`config.mk`:
```
export PLATFORM = asap7
export DESIGN_NAME = posit_decode
export DESIGN_NICKNAME = d
export VERILOG_FILES = /design/src/rtl/posit_decode.sv
export SDC_FILE = /design/constraint.sdc
export NUM_CORES = 1
export LEC_CHECK = 0
export ABC_CLOCK_PERIOD_IN_PS = 660
export BUFFER_PORTS_ARGS = -buffer_cell BUFx2_ASAP7_75t_R
export CAP_MARGIN = 20
export CORE_MARGIN = 2
export CORE_UTILIZATION = 50
export CORNER = WC
export DETAILED_ROUTE_END_ITERATION = 16
export PLACE_DENSITY = 0.73
export SYNTH_ARGS = -nofsm -noshare
export SYNTH_HDL_FRONTEND = slang
export SYNTH_SLANG_ARGS = --single-unit
export TNS_END_PERCENT = 30
```
`constraint.sdc`:
```
# times in ps, capacitances in fF
create_clock -name clk -period 660 [get_ports clk]
set_input_delay 66 -clock clk [delete_from_list [all_inputs] [get_ports clk]]
set_output_delay 66 -clock clk [all_outputs]
set_load 1 [all_outputs]
```
`src/rtl/posit_decode.sv`:
```
// posit_decode
// Two-operand posit field decoder feeding posit_scalar. Two pipeline stages:
//   S1: zero / NaR detection, sign and two's-complement magnitude.
//   S2: regime run-length scan, exponent and fraction extraction.
// Operands a and b are decoded independently; opcode rides along unchanged.
//
// Handshake (both ports): a beat transfers on a rising clk edge where
// valid and ready are both high. A producer holds valid and its data stable
// until the transfer. ready may depend combinationally on the stage state and
// out_ready, never on in_valid.
//
// Ports:
//   clk, reset_n             clock (rising edge), async active-low reset
//   in_valid / in_ready      input handshake for a, b, opcode
//   opcode [1:0], a, b       operation code and raw posit operands
//   out_valid / out_ready    output handshake
//   opcode_out               opcode aligned with the decoded pair
//   x_zero_out, x_exception  operand is zero / NaR (x in {a,b})
//   x_sign                   sign bit, 0 for zero and NaR
//   x_regime                 signed regime k
//   x_exponent               exponent bits, truncated LSBs read as 0
//   x_fraction               fraction bits, MSB-aligned, no hidden bit
//   x_abs                    magnitude, 0 for NaR
//
// Optional build macro POSIT_DECODE_NAR_COUNT_EN adds:
//   count_clr (in)           synchronous clear of nar_count
//   nar_count [15:0] (out)   saturating count of emitted pairs holding a NaR
module posit_decode #(
  parameter int posit_width = 8,
  parameter int es = 1,
  localparam int regime_width = $clog2(posit_width) + 1,
  localparam int frac_width = posit_width - es - 3
) (
  input  logic                    clk,
  input  logic                    reset_n,
  input  logic                    in_valid,
  output logic                    in_ready,
  input  logic [1:0]              opcode,
  input  logic [posit_width-1:0]  a,
  input  logic [posit_width-1:0]  b,
  output logic                    out_valid,
  input  logic                    out_ready,
  output logic [1:0]              opcode_out,
  output logic                    a_zero_out,
  output logic                    b_zero_out,
  output logic                    a_sign,
  output logic                    b_sign,
  output logic [regime_width-1:0] a_regime,
  output logic [regime_width-1:0] b_regime,
  output logic [es-1:0]           a_exponent,
  output logic [es-1:0]           b_exponent,
  output logic [frac_width-1:0]   a_fraction,
  output logic [frac_width-1:0]   b_fraction,
  output logic [posit_width-1:0]  a_abs,
  output logic [posit_width-1:0]  b_abs,
  output logic                    a_exception,
`ifdef POSIT_DECODE_NAR_COUNT_EN
  output logic                    b_exception,
  input  logic                    count_clr,
  output logic [15:0]             nar_count
`else
  output logic                    b_exception
`endif
);

  localparam int N  = posit_width;
  localparam int RW = regime_width;
  localparam int FW = frac_width;
  localparam int DW = RW + es + FW;
  localparam logic [N-1:0] NAR_PAT = {1'b1, {(N-1){1'b0}}};

  // Regime/exponent/fraction from the magnitude without its (always 0) MSB.
  // The whole word is shifted left past the run and its terminator; what
  // remains is exponent then fraction. For an all-ones run the shift clears
  // everything, which gives the required zero exponent and fraction.
  function automatic logic [DW-1:0] decode_fields(input logic [N-2:0] body);
    logic          r0;
    logic          run;
    logic [RW-1:0] m;
    logic [RW-1:0] k;
    logic [N-2:0]  shifted;
    r0  = body[N-2];
    run = 1'b1;
    m   = '0;
    for (int i = N - 2; i >= 0; i--) begin
      if (run && (body[i] == r0)) m = m + 1'b1;
      else                        run = 1'b0;
    end
    k       = r0 ? (m - 1'b1) : (~m + 1'b1);
    shifted = body << (m + 1'b1);
    return {k, shifted[N-2 -: es], shifted[N-2-es -: FW]};
  endfunction

  // Index 0 = operand a, index 1 = operand b.
  logic [1:0][N-1:0] x_in;
  assign x_in = {b, a};

  // ---------------- handshake ----------------
  logic s1_valid_q, s2_valid_q;
  logic s2_load, accept;

  assign s2_load  = ~s2_valid_q | out_ready;
  assign in_ready = ~s1_valid_q | s2_load;
  assign accept   = in_valid & in_ready;

  // ---------------- stage 1 ----------------
  logic [1:0][N-1:0] s1_abs_d, s1_abs_q;
  logic [1:0]        s1_sign_d, s1_sign_q;
  logic [1:0]        s1_zero_d, s1_zero_q;
  logic [1:0]        s1_nar_d, s1_nar_q;
  logic [1:0]        s1_op_q;

  always_comb begin
    s1_abs_d  = '0;
    s1_sign_d = '0;
    s1_zero_d = '0;
    s1_nar_d  = '0;
    for (int i = 0; i < 2; i++) begin
      s1_zero_d[i] = (x_in[i] == '0);
      s1_nar_d[i]  = (x_in[i] == NAR_PAT);
      s1_sign_d[i] = x_in[i][N-1] & ~s1_nar_d[i];
      // NaR negates to itself; report magnitude 0 for it instead.
      if (!s1_nar_d[i])
        s1_abs_d[i] = x_in[i][N-1] ? (~x_in[i] + 1'b1) : x_in[i];
    end
  end

  always_ff @(posedge clk or negedge reset_n) begin
    if (!reset_n) begin
      s1_valid_q <= 1'b0;
      s1_abs_q   <= '0;
      s1_sign_q  <= '0;
      s1_zero_q  <= '0;
      s1_nar_q   <= '0;
      s1_op_q    <= '0;
    end else begin
      if (in_ready) s1_valid_q <= in_valid;
      if (accept) begin
        s1_abs_q  <= s1_abs_d;
        s1_sign_q <= s1_sign_d;
        s1_zero_q <= s1_zero_d;
        s1_nar_q  <= s1_nar_d;
        s1_op_q   <= opcode;
      end
    end
  end

  // ---------------- stage 2 ----------------
  logic [1:0][DW-1:0] s2_fields_d, s2_fields_q;
  logic [1:0][N-1:0]  s2_abs_q;
  logic [1:0]         s2_sign_q, s2_zero_q, s2_nar_q;
  logic [1:0]         s2_op_q;

  always_comb begin
    s2_fields_d = '0;
    for (int i = 0; i < 2; i++) begin
      // Zero and NaR carry no meaningful fields; force them to 0.
      if (!(s1_zero_q[i] | s1_nar_q[i]))
        s2_fields_d[i] = decode_fields(s1_abs_q[i][N-2:0]);
    end
  end

  always_ff @(posedge clk or negedge reset_n) begin
    if (!reset_n) begin
      s2_valid_q  <= 1'b0;
      s2_fields_q <= '0;
      s2_abs_q    <= '0;
      s2_sign_q   <= '0;
      s2_zero_q   <= '0;
      s2_nar_q    <= '0;
      s2_op_q     <= '0;
    end else if (s2_load) begin
      s2_valid_q <= s1_valid_q;
      if (s1_valid_q) begin
        s2_fields_q <= s2_fields_d;
        s2_abs_q    <= s1_abs_q;
        s2_sign_q   <= s1_sign_q;
        s2_zero_q   <= s1_zero_q;
        s2_nar_q    <= s1_nar_q;
        s2_op_q     <= s1_op_q;
      end
    end
  end

  // ---------------- outputs ----------------
  assign out_valid   = s2_valid_q;
  assign opcode_out  = s2_op_q;
  assign a_zero_out  = s2_zero_q[0];
  assign b_zero_out  = s2_zero_q[1];
  assign a_sign      = s2_sign_q[0];
  assign b_sign      = s2_sign_q[1];
  assign a_exception = s2_nar_q[0];
  assign b_exception = s2_nar_q[1];
  assign a_abs       = s2_abs_q[0];
  assign b_abs       = s2_abs_q[1];
  assign {a_regime, a_exponent, a_fraction} = s2_fields_q[0];
  assign {b_regime, b_exponent, b_fraction} = s2_fields_q[1];

`ifdef POSIT_DECODE_NAR_COUNT_EN
  logic [15:0] nar_count_q;

  // Clear wins over a same-cycle increment; the count sticks at all-ones.
  always_ff @(posedge clk or negedge reset_n) begin
    if (!reset_n)
      nar_count_q <= '0;
    else if (count_clr)
      nar_count_q <= '0;
    else if (s2_valid_q && out_ready && (|s2_nar_q) && (nar_count_q != 16'hFFFF))
      nar_count_q <= nar_count_q + 1'b1;
  end

  assign nar_count = nar_count_q;
`endif

endmodule

```
==> impl_metrics.toml, run 1 <==
[timing]
finalSetupTns_ps = 0
final_max_slew_viol_count = 0
relSlewSlack = 0.336
setup_violations = 0
report.final.hold_viol_count = 0
tightest_slew_ps = 213
fmax_mhz = 1860
fin_crit_sh = 0.814
period_minus_slack_ps = 537
rsz0062_at_grt = "false"
fin_ws_ps = 123
fin_skew_ps = 8.76

[synthesis]
avgSynthCellArea_um2 = 0.138
ys_seq_area_frac = 0.429
syn-cell-area_um2 = 56.5
async_flop_share = 1.00
synth_area_leaders = "DFFASRHQNx1, OA21x2, OR3x1, INVx1, AO21x1"
synth_warnings = 1
ys_types = 39
ys.flop_type = "DFFASRHQNx1"
synth_top_area_cell = "DFFASRHQNx1"
netlist.area_leader.share = 0.429
syn-instance-count = 411
synth_seq_cells = 64

[drt]
wl_m2_um = 434
dr.pass1.iters = 4
vias = 3947
antenna_left = 0
drc = 0
drt_wl_total_um = 1080
wl_m3_um = 488
wl_m4_um = 109
wire_per_inst_um = 1.79
detail_route.iter0.violations = 120
via_per_inst = 6.52

[floorplan]
dieWidth_um = 14.6
dieArea_um2 = 214
coreArea_um2 = 108
die_y_um = 14.6
initial_utilization = 0.523
io_pins = 66
row_count = 38

[place]
gp_congestion = 0.564
portBuffers = 63
dp_hpwl_um = 832
place_area_um2 = 63.3
dp_slack_ps = 135
post-place-cells = 582

[setup_path]
cp_max_fo = 9
r2r_cells = 7
cp-end-kind = "flop"
crit_required_ps = 719
r2r_start = "s1_abs_q[6]"
startpoint_type = "flop"
cp_data_arrival_time_ps = 597
cp-startpoint = "s1_abs_q[6]"
crit_type = "reg2reg"

[grt]
grt_pass1_wl_um = 1750
overflow = 0
grt_pass1_vias = 3563
grtUsageTotal = 0.0619
grt_max_degree = 42

[finish]
syn_to_final_growth_pct = 16.0
seq_area_um2 = 24.3
diodes = 0
num-nets-final = 546
drive_above_1_share = 0.327
instances_no_fill = 605
final_common_cell = "BUFx2"
final_cell_mix = "BUFx2, DFFASRHQNx1, TIEHIx1"
fin_area_um2 = 65.6
fillers = 631
multi_input_area_um2 = 26.4

[clock_tree]
clk_latency_ps = 95
clk_path_buf_depth = 2
cts_tree = "done"
cts.sinks = 64
h-tree-depth = 3
cts_resized = 0
cts-buffers-inserted = 9
cts.clk_slew.worst_paths_ps = 48
ctsRootBufferMaster = "BUFx2"

[pwr]
p_leak_nw = 574
p_per_area_nw_per_um2 = 4830
peakVddDrop_mv = 1.98
p_total_w = 0.000316

[status]
status = "complete, no violations"

[run]
maxCapViolCount = 0

[min_path]
hold_class = "in2reg"
holdCritStartpoint = "b[6]"
min_path_cells = 3
-- metrics by stage --
stage / hold slack, ps / util
3_5_place_dp: 83.5 / 0.586
4_1_cts: 0.105 / 0.605
3_3_place_gp: 82.6 / 0.586
2_1_floorplan: 37.8 / -
6_report: 12.2 / 0.607
5_1_grt: 3.60 / 0.607
-- worst paths after layout --
path	end	slack (ps)
max in group asynchronous	b_abs[2]	465
min in group asynchronous	a_abs[5]	15
max	a_exponent	123
max reg2reg	a_exponent	123
min reg2reg	b_regime[1]	81
min	s1_nar_q[1]	12
-- per-layer routing --
| layer | up-vias | share of wire | global-route usage |
|---|---|---|---|
| M2 | 2164 | 0.40 | 0.145 |
| M7 | - | 0 | 0 |
| M4 | 45 | 0.10 | 0.0251 |
| M5 | 0 | 0.047 | 0.0247 |
| M3 | 202 | 0.45 | 0.111 |
| M6 | 0 | 0 | 0 |
| M1 | 1536 | - | - |
-- flip-flops by register name, summed over array words and instances (netlist names), 4 cells and up --
| register | flops |
|---|---|
| a_abs | 7 |
| a_fraction | 4 |
| a_regime | 4 |
| b_abs | 7 |
| b_fraction | 4 |
| b_regime | 4 |
| s1_abs_q | 14 |
-- Yosys cell counts, types with 3 or more instances --
cell / count
OAI22x1: 7
XNOR2x2: 7
NAND2x1: 20
BUFx2: 26
BUFx3: 7
OR3x1: 30
OR2x2: 4
AO21x1: 23
BUFx6f: 3
AOI21x1: 16
AND2x2: 8
OA21x2: 48
OAI21x1: 13
INVx1: 57
NOR3x1: 3
OA211x2: 4
AO32x1: 9
NOR2x1: 15
DFFASRHQNx1: 64
AND3x1: 18
AO22x1: 5
-- final cells by class --
class / count / share of cell area
Multi-Input combinational cell: 250 / 0.402
Sequential cell: 64 / 0.370
Tie cell: 66 / 0.0440
Clock buffer: 16 / 0.0274
Tap cell: 76 / 0.0338
Inverter: 57 / 0.0380
Timing Repair Buffer: 76 / 0.0847
-- worst max-delay path: stages (launching register included) --
cell,delay (ps)
DFFASRHQNx1,146
NOR3x1,65
AO33x2,77
NAND2x2,33
OAI21x1,48
AO21x1,55
OA211x2,56
OAI22x1,22
-- power by group --
| group | switching (W) | leakage, nW | internal (W) |
|---|---|---|---|
| Sequential | 0.0000146 | 158 | 0.000107 |
| Combinational | 0.0000619 | 386 | 0.0000645 |
| Clock | 0.0000313 | 30.6 | 0.0000367 |
| Total | 0.000108 | 574 | 0.000208 |
-- what timing repair did --
| action | 4_1_cts | 5_1_grt |
|---|---|---|
| setup buffers | 0 | 0 |
| endpoints found under the hold margin | 43 | 3 |
| hold buffers | 4 | 3 |
-- cells by family (layout without fill, tap and decap cells) --
kind of cell	Yosys count	after routing	share of synthesized area
AO/OA/AOI/OAI	133	133	0.262
AND/OR/NAND/NOR	107	107	0.176
buffers and inverters	95	149	0.103
flip-flops	64	64	0.429
XOR/XNOR	10	10	0.0286
other	2	66	0.00155
(Power assumes the default switching activity.)
==> inputs of run 2 (changes only) <==
--- a/config.mk
+++ b/config.mk
@@ -5,7 +5,7 @@
 export SDC_FILE = /design/constraint.sdc
 export NUM_CORES = 1
 export LEC_CHECK = 0
-export ABC_CLOCK_PERIOD_IN_PS = 660
+export ABC_CLOCK_PERIOD_IN_PS = 560
 export BUFFER_PORTS_ARGS = -buffer_cell BUFx2_ASAP7_75t_R
 export CAP_MARGIN = 20
 export CORE_MARGIN = 2
==> constraint.sdc (replaced) <==
# times in ps, capacitances in fF
create_clock -name clk -period 560 [get_ports clk]
set_input_delay 56 -clock clk [delete_from_list [all_inputs] [get_ports clk]]
set_output_delay 56 -clock clk [all_outputs]
set_load 1 [all_outputs]
==> run 2 against run 1 <==
Compared with the run above: sequential power up 15%; worst hold slack worse by 6.8 ps; power up 16%; worst setup slack worse by 81 ps; critical path type unchanged; clock power up 3.2%; sequential share of layout area down 0.54 points; combinational power up 23%.
==> impl_metrics.toml, run 2 (synthesized netlist as in run 1, its figures left out) <==
[status]
status = "complete, no violations"

[grt]
grtUsageTotal = 0.0652
overflow = 0
grt_pass1_vias = 3726
grt_max_degree = 46
grt_pass1_wl_um = 1810

[finish]
fillers = 595
num-nets-final = 563
drive_above_1_share = 0.348
regMostFlops = "s1_abs_q"
largest_reg_flops = 14
instances_no_fill = 622
diodes = 0
multi_input_area_um2 = 26.4
final_common_cell = "BUFx2"
syn_to_final_growth_pct = 17.7
final_cell_mix = "BUFx2, DFFASRHQNx1, TIEHIx1"
seq_area_um2 = 24.3

[drt]
via_per_inst = 6.56
wire_per_inst_um = 1.83
wl_m2_um = 422
wl_m3_um = 541
detail_route.iter0.violations = 103
dr.pass1.iters = 4
wl_m4_um = 122
vias = 4082
drt_wl_total_um = 1140
antenna_left = 0
drc = 0

[floorplan]
dieWidth_um = 14.6
io_pins = 66
dieArea_um2 = 214
row_count = 38
coreArea_um2 = 108
die_y_um = 14.6
initial_utilization = 0.523

[clock_tree]
cts-buffers-inserted = 9
cts.clk_slew.worst_paths_ps = 53
ctsRootBufferMaster = "BUFx2"
clk_path_buf_depth = 2
clk_latency_ps = 99
cts_tree = "done"
cts.sinks = 64
h-tree-depth = 3

[timing]
period_minus_slack_ps = 518
final_max_slew_viol_count = 0
fin_crit_sh = 0.926
setup_violations = 0
rsz0062_at_grt = "false"
fmax_mhz = 1930
fin_ws_ps = 41.5
hold_ws_ps = 5.40
report.final.hold_viol_count = 0
relSlewSlack = 0.308
fin_skew_ps = 10.2
tightest_slew_ps = 222
finalSetupTns_ps = 0

[pwr]
p_int_w = 0.000232
sw_frac_of_total = 0.365
p_comb_frac = 0.425
p_per_area_nw_per_um2 = 5510
power_switching_w = 0.000134
pwr-share-clk = 0.192
peakVddDrop_mv = 2.66
pwr-share-seq = 0.383
p_leak_nw = 587
p_total_w = 0.000366

[setup_path]
cp_slowest_cell = "DFFASRHQNx1"
reg2reg_to = "a_exponent"
cp-startpoint = "s1_abs_q[5]"
cp_data_arrival_time_ps = 582
r2r_start = "s1_abs_q[5]"
cp_max_fo = 8
crit_type = "reg2reg"
slowest_delay_ps = 139
crit_required_ps = 624
regToRegSetupSlack_ps = 42
cp-end-kind = "flop"
r2r_cells = 7
crit_chain = "NOR3x1 > AO33x2 > NAND2x2 > OAI21x1 > AO21x1 > OA211x2 > OAI22x1"
startpoint_type = "flop"
crit_end = "a_exponent"

[place]
gp_congestion = 0.590
post-place-cells = 589
dp_hpwl_um = 868
portBuffers = 63
dp_slack_ps = 55.2

[min_path]
hold_class = "in2async"

[run]
maxCapViolCount = 0
run 2: how the worst min path moves through the flow:
stage | start | to | slack (ps) | cells past startpoint
CTS | b[4] | s1_abs_q[12] | 0.5 | 4
detailed placement | out_ready | out_valid | 80 | 2
finish | reset_n | s2_nar_q[0] | 5 | 2
global route | b[1] | s1_abs_q[9] | 0.2 | 4
global placement | out_ready | out_valid | 79 | 2
floorplan | reset_n | a_abs[0] | 28 | 0
run 2: worst max-delay path: cells and delay by family (launching register included):
family	cells	cell delay, ps
AOI/OAI and AO/OA	5	255
and+or+nand+nor	2	89
DFF	1	139
run 2: area by class of cell:
class | count | share of cell area
clock buffer | 11 | 0.0160
inverter | 57 | 0.0375
clock inverter | 5 | 0.00679
sequential | 64 | 0.365
tie | 66 | 0.0434
tap | 76 | 0.0333
multi-input combinational | 250 | 0.396
timing repair buffer | 93 | 0.102
run 2: what timing repair did:
item	4_1_cts	5_1_grt
setup buffers	0	0
hold buffers	11	6
endpoints found under the hold margin	51	6
gates resized for setup	0	0
run 2: power groups by stage:
stage / logic, W / registers [W] / clock network [W]
after floorplan: 0.000133 / 0.000137 / 0
after global placement: 0.000154 / 0.000143 / 0
after detailed placement: 0.000156 / 0.000144 / 0
after CTS: 0.000157 / 0.000140 / 0.0000707
after global routing: 0.000166 / 0.000142 / 0.0000748
final: 0.000156 / 0.000140 / 0.0000702
run 2: through the flow:
stage | instance area (µm²) | utilization
2_1_floorplan | 59.3 | -
3_3_place_gp | 63.8 | 0.590
3_5_place_dp | 63.8 | 0.590
4_1_cts | 66.1 | 0.612
5_1_grt | 66.5 | 0.616
6_report | 66.5 | 0.616
run 2: per-layer routing:
layer / track usage / share of wire / up-vias
M1: - / - / 1570
M2: 0.142 / 0.37 / 2214
M3: 0.126 / 0.48 / 249
M4: 0.0254 / 0.11 / 49
M5: 0.0266 / 0.046 / 0
M6: 0 / 0 / 0
M7: 0 / 0 / -
==> inputs of run 3 (changes only) <==
--- a/config.mk
+++ b/config.mk
@@ -5,14 +5,14 @@
 export SDC_FILE = /design/constraint.sdc
 export NUM_CORES = 1
 export LEC_CHECK = 0
-export ABC_CLOCK_PERIOD_IN_PS = 560
+export ABC_CLOCK_PERIOD_IN_PS = 585
 export BUFFER_PORTS_ARGS = -buffer_cell BUFx2_ASAP7_75t_R
 export CAP_MARGIN = 20
 export CORE_MARGIN = 2
 export CORE_UTILIZATION = 50
 export CORNER = WC
 export DETAILED_ROUTE_END_ITERATION = 16
-export PLACE_DENSITY = 0.73
+export PLACE_DENSITY_LB_ADDON = 0.08
 export SYNTH_ARGS = -nofsm -noshare
 export SYNTH_HDL_FRONTEND = slang
 export SYNTH_SLANG_ARGS = --single-unit
==> constraint.sdc (replaced) <==
# times in ps, capacitances in fF
create_clock -name clk -period 585 [get_ports clk]
set_input_delay 58.5 -clock clk [delete_from_list [all_inputs] [get_ports clk]]
set_output_delay 58.5 -clock clk [all_outputs]
set_load 1 [all_outputs]
==> run 3 against run 2 <==
Compared with the run above: first-iteration DRC count up 16%; sequential share of layout area up 0.25 points; global-route usage down 0.062 points; routed wire length down 2.1%; flip-flop and latch count unchanged; critical endpoint unchanged; largest power group unchanged.
==> impl_metrics.toml, run 3 (synthesized netlist as in run 1, its figures left out) <==
[pwr]
peakVddDrop_mv = 2.72
p_leak_nw = 582
p_per_area_nw_per_um2 = 5360

[clock_tree]
cts-buffers-inserted = 9
h-tree-depth = 3
clk_path_buf_depth = 2
cts.sinks = 64
cts.clk_slew.worst_paths_ps = 50
cts_tree = "done"
ctsRootBufferMaster = "BUFx2"
cts_resized = 0
clk_latency_ps = 94

[setup_path]
crit_type = "reg2reg"
crit_required_ps = 643
crit_chain = "NOR3x1 > AO33x2 > NAND2x2 > OAI21x1 > AO21x1 > OA211x2 > OAI22x1"
cp-end-kind = "flop"
cp_max_fo = 8
cp_data_arrival_time_ps = 588
slowest_delay_ps = 141
cp_slowest_cell = "DFFASRHQNx1"
path_delay_family = "compound AO/OA/AOI/OAI gates"
startpoint_type = "flop"
crit_buf_inv = 0

[timing]
relSlewSlack = 0.229
setup_violations = 0
finalSetupTns_ps = 0
fin_skew_ps = 8.43
final_max_slew_viol_count = 0
hold_ws_ps = 11.7
fmax_mhz = 1890
fin_crit_sh = 0.906
rsz0062_at_grt = "false"
period_minus_slack_ps = 530
report.final.hold_viol_count = 0
tightest_slew_ps = 247

[grt]
grt_pass1_vias = 3604
grt_max_degree = 54
grt_pass1_wl_um = 1820
overflow = 0
grtUsageTotal = 0.0646

[floorplan]
dieArea_um2 = 214
row_count = 38
initial_utilization = 0.523
dieWidth_um = 14.6
coreArea_um2 = 108
die_y_um = 14.6
io_pins = 66

[drt]
dr.pass1.iters = 4
detail_route.iter0.violations = 119
antenna_left = 0
drc = 0
vias = 3964
via_per_inst = 6.47
drt_wl_total_um = 1110
wire_per_inst_um = 1.82

[finish]
fillers = 650
final_cell_mix = "BUFx2, DFFASRHQNx1, TIEHIx1"
syn_to_final_growth_pct = 16.9
diodes = 0
num-nets-final = 555
largest_reg_flops = 14
regMostFlops = "s1_abs_q"
final_common_cell = "BUFx2"
drive_above_1_share = 0.337

[place]
dp_hpwl_um = 848
portBuffers = 63
gp_congestion = 0.549

[run]
maxCapViolCount = 0

[status]
status = "complete, no violations"

[min_path]
hold_class = "in2reg"
[run 3: final timing paths]
path                              from           end  slack, ps  depth (start not counted)
max in group asynchronous      reset_n  s2_zero_q[1]        398                          3
max                        s1_abs_q[5]    a_exponent         55                          7
min reg2reg                b_regime[1]   b_regime[1]         83                          1
max reg2reg                s1_abs_q[5]    a_exponent         55                          7
min                               b[4]  s1_abs_q[12]         12                          4
min in group asynchronous      reset_n      b_abs[6]         20                          2
[run 3: routing by layer]
metal	track usage	vias to the layer above	share of wire	wire length, µm
M6	0	0	0	0
M2	0.151	2169	0.40	445
M1	-	1552	-	-
M5	0.0251	0	0.039	44
M3	0.117	202	0.46	510
M4	0.0251	41	0.10	114
M7	0	-	0	0
[run 3: repair_timing]
item | CTS | global route
hold buffers | 6 | 5
endpoints found under the hold margin | 5 | 7
setup buffers | 0 | 0
[run 3: layout make-up]
cell class | count | area, µm² | area share
clock inverter | 1 | 0.0729 | 0.00110
tie | 66 | 2.89 | 0.0437
multi-input combinational | 250 | 26.4 | 0.399
clock buffer | 14 | 1.59 | 0.0240
tap | 76 | 2.22 | 0.0335
inverter | 57 | 2.49 | 0.0377
timing repair buffer | 85 | 6.21 | 0.0940
sequential | 64 | 24.3 | 0.367
[run 3: worst reg2reg max path, stage by stage (launching register included)]
cell and delay [ps]:
DFFASRHQNx1 141, NOR3x1 58, AO33x2 76, NAND2x2 34, OAI21x1 49, AO21x1 57
OA211x2 57, OAI22x1 23
[run 3: through the flow]
step / total power [W] / cells / worst slack, ps / cell area, µm² / utilization
5_1_grt: 0.000371 / 613 / 34.7 / 66.1 / 0.612
3_3_place_gp: 0.000284 / 587 / 81.7 / 63.6 / 0.589
6_report: 0.000354 / 613 / 55.0 / 66.1 / 0.612
2_1_floorplan: 0.000259 / 475 / 105 / 59.3 / -
3_5_place_dp: 0.000286 / 587 / 68.0 / 63.6 / 0.589
4_1_cts: 0.000357 / 608 / 57.1 / 65.7 / 0.608
[run 3: report_power, final]
group / internal, W / switching (W)
Combinational: 0.0000739 / 0.0000725
Clock: 0.0000372 / 0.0000353
Sequential: 0.000120 / 0.0000145
